### src/rtl/cmp_pkg.sv
// Shared definitions for the cmp_4bit BIST sequencer: the sequencer states,
// the sweep size, the operand width and where each flag sits in {eq,lst,grt}.
package cmp_pkg;

    localparam int OP_W      = 4;
    localparam int N_VECTORS = 256;

    // Bit positions inside a packed {eq,lst,grt} flag word
    localparam int EQ  = 2;
    localparam int LST = 1;
    localparam int GRT = 0;

    typedef enum logic [1:0] {
        IDLE  = 2'd0,
        WAIT  = 2'd1,
        CHECK = 2'd2,
        DONE  = 2'd3
    } state_t;

endpackage

### src/rtl/cmp_expect.sv
// Golden model of the 4-bit unsigned magnitude comparator. Produces the
// one-hot {eq,lst,grt} word that a correct cmp_4bit must return for a/b.
module cmp_expect
    import cmp_pkg::*;
(
    input  logic [OP_W-1:0] a,
    input  logic [OP_W-1:0] b,
    output logic [2:0]      flags
);

    // Exactly one flag is set for any operand pair
    always_comb begin
        flags      = '0;
        flags[EQ]  = (a == b);
        flags[LST] = (a <  b);
        flags[GRT] = (a >  b);
    end

endmodule

### src/rtl/cmp_4bit_bist.sv
// Built-in self-test sequencer for cmp_4bit. Sweeps all 256 {a,b} pairs in
// ascending order (b is the inner loop), holds each pair for SETTLE_CYCLES
// cycles, samples the comparator flags and keeps an error count plus a record
// of the first failing vector.
//
// Run handshake: start is a level request sampled only in IDLE or DONE; the
// edge that accepts it clears the error record and raises busy. busy stays
// high until the edge that checks the last vector, where busy falls and done
// rises together. done/pass then hold until the next accepted start or rst.
// busy and done are never high at the same time.
//
// SETTLE_CYCLES legal range is 1..15 (it is compared against a 4-bit counter).
module cmp_4bit_bist
    import cmp_pkg::*;
#(
    parameter int SETTLE_CYCLES = 1
) (
    input  logic            clk,
    input  logic            rst,
    input  logic            start,
    input  logic            eq,
    input  logic            lst,
    input  logic            grt,
    output logic [OP_W-1:0] a,
    output logic [OP_W-1:0] b,
    output logic            busy,
    output logic            done,
    output logic            pass,
    output logic [8:0]      err_cnt,
    output logic [OP_W-1:0] fail_a,
    output logic [OP_W-1:0] fail_b,
    output logic [2:0]      fail_flags
);

    localparam logic [3:0] SETTLE_LAST = 4'(SETTLE_CYCLES - 1);

    state_t      state;
    logic [7:0]  n;
    logic [3:0]  settle_cnt;
    logic [2:0]  exp_flags;
    logic [2:0]  got_flags;
    logic        mismatch;
    logic [8:0]  err_next;

    // Operands come straight from the vector register, so they are registered
    // and sit at 4'hF/4'hF once the sweep has finished.
    assign a = n[7:4];
    assign b = n[3:0];

    cmp_expect u_expect (
        .a     (a),
        .b     (b),
        .flags (exp_flags)
    );

    assign got_flags = {eq, lst, grt};
    assign mismatch  = (got_flags != exp_flags);
    assign err_next  = err_cnt + {8'd0, mismatch};

    // Sequencer FSM, settle counter, vector counter and error record
    always_ff @(posedge clk) begin
        if (rst) begin
            state      <= IDLE;
            n          <= 8'd0;
            settle_cnt <= 4'd0;
            busy       <= 1'b0;
            done       <= 1'b0;
            pass       <= 1'b0;
            err_cnt    <= 9'd0;
            fail_a     <= '0;
            fail_b     <= '0;
            fail_flags <= 3'd0;
        end else begin
            case (state)
                IDLE, DONE: begin
                    if (start) begin
                        state      <= WAIT;
                        n          <= 8'd0;
                        settle_cnt <= 4'd0;
                        busy       <= 1'b1;
                        done       <= 1'b0;
                        pass       <= 1'b0;
                        err_cnt    <= 9'd0;
                        fail_a     <= '0;
                        fail_b     <= '0;
                        fail_flags <= 3'd0;
                    end
                end
                WAIT: begin
                    if (settle_cnt == SETTLE_LAST) begin
                        settle_cnt <= 4'd0;
                        state      <= CHECK;
                    end else begin
                        settle_cnt <= settle_cnt + 4'd1;
                    end
                end
                CHECK: begin
                    err_cnt <= err_next;
                    // Only the first failing vector is recorded
                    if (mismatch && (err_cnt == 9'd0)) begin
                        fail_a     <= a;
                        fail_b     <= b;
                        fail_flags <= got_flags;
                    end
                    if (n == 8'hFF) begin
                        state <= DONE;
                        busy  <= 1'b0;
                        done  <= 1'b1;
                        pass  <= (err_next == 9'd0);
                    end else begin
                        n     <= n + 8'd1;
                        state <= WAIT;
                    end
                end
                default: state <= IDLE;
            endcase
        end
    end

endmodule

### config.mk
export PLATFORM = asap7
export DESIGN_NAME = cmp_4bit_bist
export DESIGN_NICKNAME = d
export VERILOG_FILES = /design/src/rtl/cmp_pkg.sv /design/src/rtl/cmp_expect.sv /design/src/rtl/cmp_4bit_bist.sv
export SDC_FILE = /design/constraint.sdc
export NUM_CORES = 1
export LEC_CHECK = 0
export BUFFER_PORTS_ARGS = -buffer_cell BUFx2_ASAP7_75t_R
export CAP_MARGIN = 20
export CORE_MARGIN = 3
export CORE_UTILIZATION = 40
export CORNER = TC
export CTS_CLUSTER_DIAMETER = 15
export DETAILED_ROUTE_END_ITERATION = 10
export GPL_ROUTABILITY_DRIVEN = 1
export GPL_TIMING_DRIVEN = 0
export PLACE_DENSITY_LB_ADDON = 0.15
export SLEW_MARGIN = 15
export SYNTH_ARGS = -nofsm -noshare
export SYNTH_HDL_FRONTEND = slang
export SYNTH_SLANG_ARGS = --single-unit
### constraint.sdc
# times in ps, capacitances in fF
create_clock -name clk -period 440 [get_ports clk]
set_input_delay 66 -clock clk [delete_from_list [all_inputs] [get_ports clk]]
set_output_delay 66 -clock clk [all_outputs]
set_load 5 [all_outputs]
### asap7_excerpts/config.mk
# Excerpt of asap7/config.mk
# A value set with ?= is a default, which the design's own settings replace.
export DONT_USE_CELLS          = *x1p*_ASAP7* *xp*_ASAP7*
export DONT_USE_CELLS          += SDF* ICG*
export MIN_ROUTING_LAYER       ?= M2
export MIN_CLK_ROUTING_LAYER   ?= M4
export MAX_ROUTING_LAYER       ?= M7
### asap7_excerpts/tech.lef
# Excerpt of asap7/lef/asap7_tech_1x_201209.lef
LAYER M2
  TYPE ROUTING ;
  DIRECTION HORIZONTAL ;
  WIDTH 0.018 ;
  PITCH 0.045 0.036 ;
END M2
LAYER M3
  TYPE ROUTING ;
  DIRECTION VERTICAL ;
  PITCH 0.036 ;
  WIDTH 0.018 ;
END M3
LAYER M4
  TYPE ROUTING ;
  DIRECTION HORIZONTAL ;
  PITCH 0.048 ;
  WIDTH 0.024 ;
END M4
LAYER M5
  TYPE ROUTING ;
  DIRECTION VERTICAL ;
  PITCH 0.048 ;
  WIDTH 0.024 ;
END M5
LAYER M6
  TYPE ROUTING ;
  DIRECTION HORIZONTAL ;
  PITCH 0.064 ;
  WIDTH 0.032 ;
END M6
LAYER M7
  TYPE ROUTING ;
  DIRECTION VERTICAL ;
  PITCH 0.064 ;
  WIDTH 0.032 ;
  TYPE ROUTING ;
  DIRECTION VERTICAL ;
END M7
# Excerpt of asap7/lef/asap7sc7p5t_28_R_1x_220121a.lef
SITE asap7sc7p5t
  CLASS CORE ;
  SIZE 0.054 BY 0.270 ;
END asap7sc7p5t
### asap7_excerpts/setRC.tcl
# Excerpt of asap7/setRC.tcl
# kohm/um and fF/um, for estimates until the routed wires are extracted.
set_layer_rc -layer M2 -resistance 4.62311E-02 -capacitance 1.84542E-01
set_layer_rc -layer M3 -resistance 3.63251E-02 -capacitance 1.53955E-01
set_layer_rc -layer M4 -resistance 2.03083E-02 -capacitance 1.89434E-01
set_layer_rc -layer M5 -resistance 1.93005E-02 -capacitance 1.71593E-01
set_layer_rc -layer M6 -resistance 1.18619E-02 -capacitance 1.76146E-01
set_layer_rc -layer M7 -resistance 1.25311E-02 -capacitance 1.47030E-01
set_wire_rc -signal -resistance 3.23151E-02 -capacitance 1.73323E-01
set_wire_rc -clock -resistance 5.13971E-02 -capacitance 1.44549E-01
### asap7_excerpts/cells.lib
/* Parts of the Liberty data used for synthesis and timing (excerpt, values as in the source). It
   holds, for a selection of cell families, the type with the most instances after synthesis. It
   also covers part of the worst setup path after synthesis. Some of that path's arcs have their
   delay table, in full. All files have the units and conditions of the first. Other cells,
   attributes and tables are omitted. */
/* asap7/lib/NLDM/asap7sc7p5t_INVBUF_RVT_TT_nldm_220122.lib.gz */
library (asap7sc7p5t_INVBUF_RVT_TT_nldm_211120) {
  delay_model : table_lookup;
  capacitive_load_unit (1,ff);
  leakage_power_unit : "1pW";
  time_unit : "1ps";
  voltage_unit : "1V";
  nom_temperature : 25;
  nom_voltage : 0.7;
  operating_conditions (PVT_0P7V_25C) {
    process : 1;
    temperature : 25;
    voltage : 0.7;
  }
  lu_table_template (delay_template_7x7_x1) {
    variable_1 : input_net_transition;
    variable_2 : total_output_net_capacitance;
  }
  cell (INVx1_ASAP7_75t_R) {
    area : 0.04374;
    leakage_power () {
      value : 51.1588;
    }
    pin (Y) {
      direction : output;
      function : "!A";
      max_capacitance : 46.08;
    }
    pin (A) {
      direction : input;
      capacitance : 0.619928;
    }
  }
  cell (INVx2_ASAP7_75t_R) {
    area : 0.05832;
    pin (Y) {
      direction : output;
      function : "!A";
      max_capacitance : 92.16;
      timing () {
        related_pin : "A";
        timing_sense : negative_unate;
        timing_type : combinational;
        cell_fall (delay_template_7x7_x1) {
          index_1 ("5, 10, 20, 40, 80, 160, 320");
          index_2 ("1.44, 2.88, 5.76, 11.52, 23.04, 46.08, 92.16");
          values ( \
            "5.72438, 8.12161, 12.8499, 22.1735, 40.862, 78.2716, 153.012", \
            "7.30973, 9.83937, 14.5092, 23.8839, 42.5137, 79.938, 154.639", \
            "9.59509, 12.9774, 18.1067, 27.4291, 46.1422, 83.5147, 158.124", \
            "12.5998, 17.2747, 24.2315, 34.7631, 53.3924, 90.5851, 165.239", \
            "16.4394, 22.9061, 32.6405, 46.77, 67.9027, 104.956, 179.416", \
            "21.1929, 30.1373, 43.4081, 62.7872, 91.71, 134.283, 208.809", \
            "26.7563, 38.9331, 57.5861, 84.5454, 124.127, 182.486, 267.653" \
          );
        }
      }
    }
    pin (A) {
      direction : input;
      capacitance : 1.19281;
    }
  }
}
/* asap7/lib/NLDM/asap7sc7p5t_OA_RVT_TT_nldm_211120.lib.gz */
library (asap7sc7p5t_OA_RVT_TT_nldm_211120) {
  lu_table_template (delay_template_7x7_x1) {
    variable_1 : input_net_transition;
    variable_2 : total_output_net_capacitance;
  }
  cell (OA211x2_ASAP7_75t_R) {
    area : 0.11664;
    pin (Y) {
      direction : output;
      function : "(A1 * B * C) + (A2 * B * C)";
      max_capacitance : 92.16;
      timing () {
        related_pin : "A1";
        timing_sense : positive_unate;
        timing_type : combinational;
        cell_fall (delay_template_7x7_x1) {
          index_1 ("5, 10, 20, 40, 80, 160, 320");
          index_2 ("1.44, 2.88, 5.76, 11.52, 23.04, 46.08, 92.16");
          values ( \
            "31.6938, 35.6554, 42.0302, 52.7124, 72.2372, 110.007, 185.073", \
            "32.9037, 36.8356, 43.1907, 53.9317, 73.4667, 111.25, 186.32", \
            "35.2463, 39.199, 45.577, 56.3209, 75.8527, 113.639, 188.727", \
            "40.2139, 44.1153, 50.442, 61.1515, 80.6132, 118.37, 193.433", \
            "48.3965, 52.5205, 59.0482, 69.9597, 89.5937, 127.371, 202.461", \
            "60.8467, 65.2466, 72.212, 83.4145, 103.251, 141.152, 216.111", \
            "79.1542, 84.0003, 91.4312, 103.116, 123.28, 161.336, 236.476" \
          );
        }
      }
    }
    pin (A1) {
      direction : input;
      capacitance : 0.488092;
    }
    pin (A2) {
      direction : input;
      capacitance : 0.516908;
    }
    pin (B) {
      direction : input;
      capacitance : 0.393812;
    }
    pin (C) {
      direction : input;
      capacitance : 0.404454;
    }
  }
  cell (OAI22x1_ASAP7_75t_R) {
    area : 0.1458;
    leakage_power () {
      value : 175.944;
    }
    pin (Y) {
      direction : output;
      function : "(!A1 * !A2) + (!B1 * !B2)";
      max_capacitance : 46.08;
    }
    pin (A1) {
      direction : input;
      capacitance : 1.07027;
    }
    pin (A2) {
      direction : input;
      capacitance : 1.2082;
    }
    pin (B1) {
      direction : input;
      capacitance : 0.978748;
    }
    pin (B2) {
      direction : input;
      capacitance : 1.12179;
    }
  }
}
/* asap7/lib/NLDM/asap7sc7p5t_SEQ_RVT_TT_nldm_220123.lib */
library (asap7sc7p5t_SEQ_RVT_TT_nldm_220123) {
  cell (DFFHQNx1_ASAP7_75t_R) {
    area : 0.2916;
    leakage_power () {
      value : 229.737;
    }
    pin (QN) {
      direction : output;
      function : "IQN";
      max_capacitance : 46.08;
    }
    pin (CLK) {
      direction : input;
      capacitance : 0.474736;
    }
    pin (D) {
      direction : input;
      capacitance : 0.558822;
    }
    ff (IQN,IQNN) {
      clocked_on : "CLK";
      next_state : "!D";
    }
  }
}
/* asap7/lib/NLDM/asap7sc7p5t_SIMPLE_RVT_TT_nldm_211120.lib.gz */
library (asap7sc7p5t_SIMPLE_RVT_TT_nldm_211120) {
  lu_table_template (delay_template_7x7_x1) {
    variable_1 : input_net_transition;
    variable_2 : total_output_net_capacitance;
  }
  cell (AND2x2_ASAP7_75t_R) {
    area : 0.08748;
    leakage_power () {
      value : 149.786;
    }
    pin (Y) {
      direction : output;
      function : "(A * B)";
      max_capacitance : 92.16;
    }
    pin (A) {
      direction : input;
      capacitance : 0.483326;
    }
    pin (B) {
      direction : input;
      capacitance : 0.526322;
    }
  }
  cell (AND5x1_ASAP7_75t_R) {
    area : 0.11664;
    pin (Y) {
      direction : output;
      function : "(A * B * C * D * E)";
      max_capacitance : 368.64;
      timing () {
        related_pin : "D";
        timing_sense : positive_unate;
        timing_type : combinational;
        cell_rise (delay_template_7x7_x1) {
          index_1 ("5, 10, 20, 40, 80, 160, 320");
          index_2 ("5.76, 11.52, 23.04, 46.08, 92.16, 184.32, 368.64");
          values ( \
            "60.1439, 83.6733, 129.345, 220.196, 401.77, 764.843, 1490.64", \
            "61.2407, 84.7712, 130.431, 221.31, 402.872, 765.945, 1491.74", \
            "63.0427, 86.5839, 132.24, 223.112, 404.687, 767.761, 1493.56", \
            "66.12, 89.6583, 135.326, 226.178, 407.766, 770.841, 1496.64", \
            "71.088, 94.7693, 140.462, 231.333, 412.904, 775.839, 1501.78", \
            "78.4799, 102.29, 148.416, 239.296, 420.842, 783.883, 1509.74", \
            "88.631, 112.76, 159.073, 249.875, 431.57, 794.397, 1520.23" \
          );
        }
      }
    }
    pin (A) {
      direction : input;
      capacitance : 0.515454;
    }
    pin (B) {
      direction : input;
      capacitance : 0.467662;
    }
    pin (C) {
      direction : input;
      capacitance : 0.466734;
    }
    pin (D) {
      direction : input;
      capacitance : 0.468173;
    }
    pin (E) {
      direction : input;
      capacitance : 0.505024;
    }
  }
  cell (NAND2x1_ASAP7_75t_R) {
    area : 0.08748;
    leakage_power () {
      value : 91.2355;
    }
    pin (Y) {
      direction : output;
      function : "(!A) + (!B)";
      max_capacitance : 46.08;
    }
    pin (A) {
      direction : input;
      capacitance : 0.990183;
    }
    pin (B) {
      direction : input;
      capacitance : 0.990331;
    }
  }
}
== Cells and area after synthesis, for the excerpt's cell types ==
{| class="wikitable"
|+ Cells by type
! cell !! number !! total area (um^2)
|-
| INVx1 || 38 || 1.662
|-
| DFFHQNx1 || 37 || 10.789
|-
| AND2x2 || 22 || 1.925
|-
| OAI22x1 || 13 || 1.895
|-
| NAND2x1 || 11 || 0.962
|-
| OA211x2 || 6 || 0.700
|-
| AND5x1 || 3 || 0.350
|-
| INVx2 || 3 || 0.175
|-
| types not in the excerpt (30) || 116 || 13.501
|-
| total || 249 || 31.959
|}

== Cell delays on the worst setup path before layout ==
OpenSTA, ideal clock, no wires.

* Kind: register to register
* Launch clock arrival: 0.0 ps

{| class="wikitable"
|+ Arcs
! cell !! pins !! transitions !! input slew (ps) !! fanout !! load capacitance (fF) !! arc delay (ps)
|-
| DFFHQNx1 || CLK->QN || rise->rise || 0.0 || 6 || 4.84 || 67.0
|-
| INVx2 || A->Y || rise->fall || 53.2 || 4 || 6.53 || 28.6
|-
| OA211x2 || A1->Y || fall->fall || 32.9 || 1 || 0.48 || 35.8
|-
| AO221x1 || C->Y || fall->fall || 12.3 || 2 || 0.86 || 31.8
|-
| AND2x2 || A->Y || fall->fall || 13.5 || 2 || 1.35 || 22.8
|-
| AOI221x1 || A1->Y || fall->rise || 9.8 || 1 || 1.20 || 18.2
|-
| BUFx6f || A->Y || rise->rise || 26.0 || 10 || 8.46 || 25.6
|-
| AND4x2 || B->Y || rise->rise || 17.0 || 6 || 4.40 || 45.7
|-
| AND5x1 || D->Y || rise->rise || 30.6 || 1 || 0.47 || 43.1
|-
| AO221x2 || C->Y || rise->rise || 15.1 || 1 || 0.56 || 22.1
|}

* Arrival time: 340.8 ps
* Required time: 419.7 ps
* Setup slack: 78.9 ps

==> key figures <==
Status
  – Status: finished clean

STA
  – Max Slew Vio Count: 0
  – Final hold viol count: 0
  – Fmax: roughly 2.7 GHz
  – Post-route setup slack: 63.9 ps
  – Max_slew headroom: between 80% and 90%
  – Worst slew pin tran: 62.8 ps
  – Setup TNS: 0 ps
  – Final setup viols: 0
  – RSZ-0062 raised after global routing: no
  – Minimum clock period: about 380 ps
  – Tcrit/Tclk final: a little under nine tenths
  – Setup skew after layout: 5.10 ps

Place
  – PortBufs: 35
  – Dpl ws: 66.5 ps
  – Dpl cell area: 36.4 um^2
  – Final GP Congestion: between 0.5 and 0.6
  – Placed insts: 348
  – Dpl hpwl: 545 um

Synth
  – Dominant synthesized flop cell: DFFHQNx1
  – Top cell type by total area after synthesis: DFFHQNx1
  – Top post-synthesis cells by area: DFFHQNx1 34%, AND2x2 6.0%, OAI22x1 5.9%
  – Mapped Cells: 249
  – Register area share after synthesis: 33.8%
  – Yosys warns: 1
  – Average cell area after synthesis: 0.128 um^2
  – Syn Nets: 255
  – #FFs+latches synth: 37
  – Fraction of registers with async set/reset: 0%
  – Count of cell types in the netlist: 38
  – Post-synth top area share: 33.8%
  – Syn Std Cell Area: between 30 and 40 um^2

Floorplan
  – Die height: 14.9 um
  – Site Rows: 32
  – Die width: 14.9 um
  – Die area: 223 um^2
  – Starting Density: 41.5%
  – # IOs: 37
  – Total core area: around 77 um^2

Setup path
  – Slowest stage cell on the critical path: DFFHQNx1
  – Crit path DAT: 418 ps
  – Critical Path Sink Type: register
  – Slowest cell delay on critical path: roughly 80 ps
  – Worst Path Required: 482 ps
  – WS Path Type: reg2reg
  – Crit-path cells: XNOR2x2 > AND4x1 > OR2x2 > OR3x2 > OA211x2 > BUFx6f > AND4x2 > AND5x1 > AO221x2
  – CP max FO: 6
  – CP Launch Type: register

Global route
  – Number of global-route vias before repair: 2,157
  – Total track usage: 3.78%
  – First-pass GRT wire length: 1090 um
  – GR Layer Usage M3: about 7.7%
  – Grt peak-use layer: M3
  – M4 Resource Use GR: 1.95%
  – Remaining global-route overflow: 0
  – Largest net degree at the start of global routing: 11
  – M2 Track Usage GR: 7.58%

Clocking
  – H-tree depth: 2
  – # clock sinks: 37
  – Setup Fix Bufs, Post-CTS: 0
  – Latest clock arrival within the worst-skew pair: between 50 and 60 ps
  – # resized after CTS: 0
  – Cts hold-fix bufs: 0
  – CTS Root Cell: BUFx2
  – Longest Clk Path Bufs: 2
  – CTS tree: done
  – Worst-path clk slew: 35 ps
  – CTS buffer count: 5

Layout
  – Nets: roughly 300
  – Antenna cells: 0
  – Final instance area: 37.0 um^2
  – P&R area growth vs syn: 15.6%
  – Fraction of layout cells with a size suffix above 1: roughly two fifths
  – Fillers: roughly 450
  – Finished Layout Cells: 356

Detailed routing
  – Initial DRC Count: 40
  – Via Count: between 2,000 and 2,500
  – Post-route ant nets: 0
  – TritonRoute pass-1 iters: 3
  – Via/cell ratio: 6.41
  – Total routed wirelength: 705 um
  – Wire per inst: 1.98 um
  – DRC errors left: 0

Worst hold path
  – Hold crit path type: in2reg

Flow run
  – Max_cap viols: 0

Power and ir drop
  – LEAKAGE: 36.1 nW
  – Pwr Total: 0.191 mW
  – Pwr dens: ~5200 mW/mm^2
  – Maximum vdd drop: about 0.0014 V
final cells by class:
class / count / area [um^2] / share of cell area [%]
multi-input cells: 154 / 17.4 / 47.2
clock buffers: 8 / 0.583 / 1.58
plain buffers: 16 / 1.79 / 4.85
inverters: 42 / 1.94 / 5.25
flip-flops and latches: 37 / 10.8 / 29.2
well taps: 64 / 1.87 / 5.05
repair buffers: 35 / 2.55 / 6.90
path summary, 6_finish.rpt:
check,endpoint,slack [ps],depth (start not counted),startpoint
worst max-delay path,err_cnt[6],64,9,n[1]
worst min-delay path,err_cnt[3],21,2,rst
worst max register to register,err_cnt[6],64,9,n[1]
worst min register to register,fail_flags[0],69,2,fail_flags[0]
flip-flops by register name, indices dropped and copies added, names as in the netlist:
signal      cells
n               8
fail_a          4
pass            1
fail_flags      3
fail_b          4
err_cnt         9
settle_cnt      4
done            1
state           2
busy            1
kinds of logic after synthesis:
kind of cell             after synthesis  share of synthesized area (%)
adder cells (fa/ha/maj)                1                          0.411
AND/OR/NAND/NOR                       86                           24.9
AO/OA/AOI/OAI                         60                           25.6
buffers and inverters                 58                           11.7
XOR/XNOR                               7                           3.65
flip-flops                            37                           33.8
report_power, final:
part	leakage, nW	total, mW	switching [mW]	internal [mW]
sequential	8.12	0.102	0.00135	0.101
clock	0.546	0.0510	0.0328	0.0182
combinational	27.4	0.0379	0.0238	0.0140
total	36.1	0.191	0.0579	0.133
stage by stage:
stage	utilization, %	hold WS, ps
after global placement	47.3	69.9
after CTS	48.0	20.0
after detailed placement	47.3	69.5
after global routing	48.0	18.5
final	48.0	21.4
after floorplan	-	67.4
cell usage in the layout (no fill, tap or decap), types with 2 or more instances in the layout:
cell,Yosys,routed
INVx1,38,38
BUFx2,5,48
OR3x1,6,6
OA211x2,6,6
AND4x1,9,9
AOI221x1,2,2
BUFx6f,7,7
BUFx3,2,2
OAI21x1,4,4
AND5x1,3,3
NAND2x1,11,11
XNOR2x1,3,3
BUFx4f,2,2
AO31x2,4,4
NOR2x1,11,11
OR2x2,3,3
OR4x1,7,7
OA21x2,5,5
AO221x2,3,3
AND3x1,11,11
AOI21x1,5,5
AND2x2,22,22
OA31x2,2,2
DFFHQNx1,37,37
AO21x1,10,10
XNOR2x2,4,4
OAI22x1,13,13
AO221x1,2,2
INVx2,3,3
per-layer routing:
layer,wire length (um),vias up
M4,58,28
M6,0,0
M3,344,91
M7,0,-
M5,22,0
M2,279,1228
M1,-,934
synth_stat cells (2+ instances only):
master	n
INVx1	38
DFFHQNx1	37
AND2x2	22
OAI22x1	13
AND3x1	11
NAND2x1	11
NOR2x1	11
AO21x1	10
AND4x1	9
BUFx6f	7
OR4x1	7
OA211x2	6
OR3x1	6
AOI21x1	5
BUFx2	5
OA21x2	5
AO31x2	4
OAI21x1	4
XNOR2x2	4
AND5x1	3
AO221x2	3
INVx2	3
OR2x2	3
XNOR2x1	3
AO221x1	2
AOI221x1	2
BUFx3	2
BUFx4f	2
OA31x2	2
worst max-delay path, delay by kind of cell, from the launching register on:
kind / cells / cell delay [ps]
AO/OA/AOI/OAI: 2 / 51
XOR/XNOR: 1 / 37
buffers and inverters: 1 / 20
flip-flops: 1 / 81
AND/OR/NAND/NOR: 5 / 173
No activity file was read; power rests on OpenSTA's default activity.
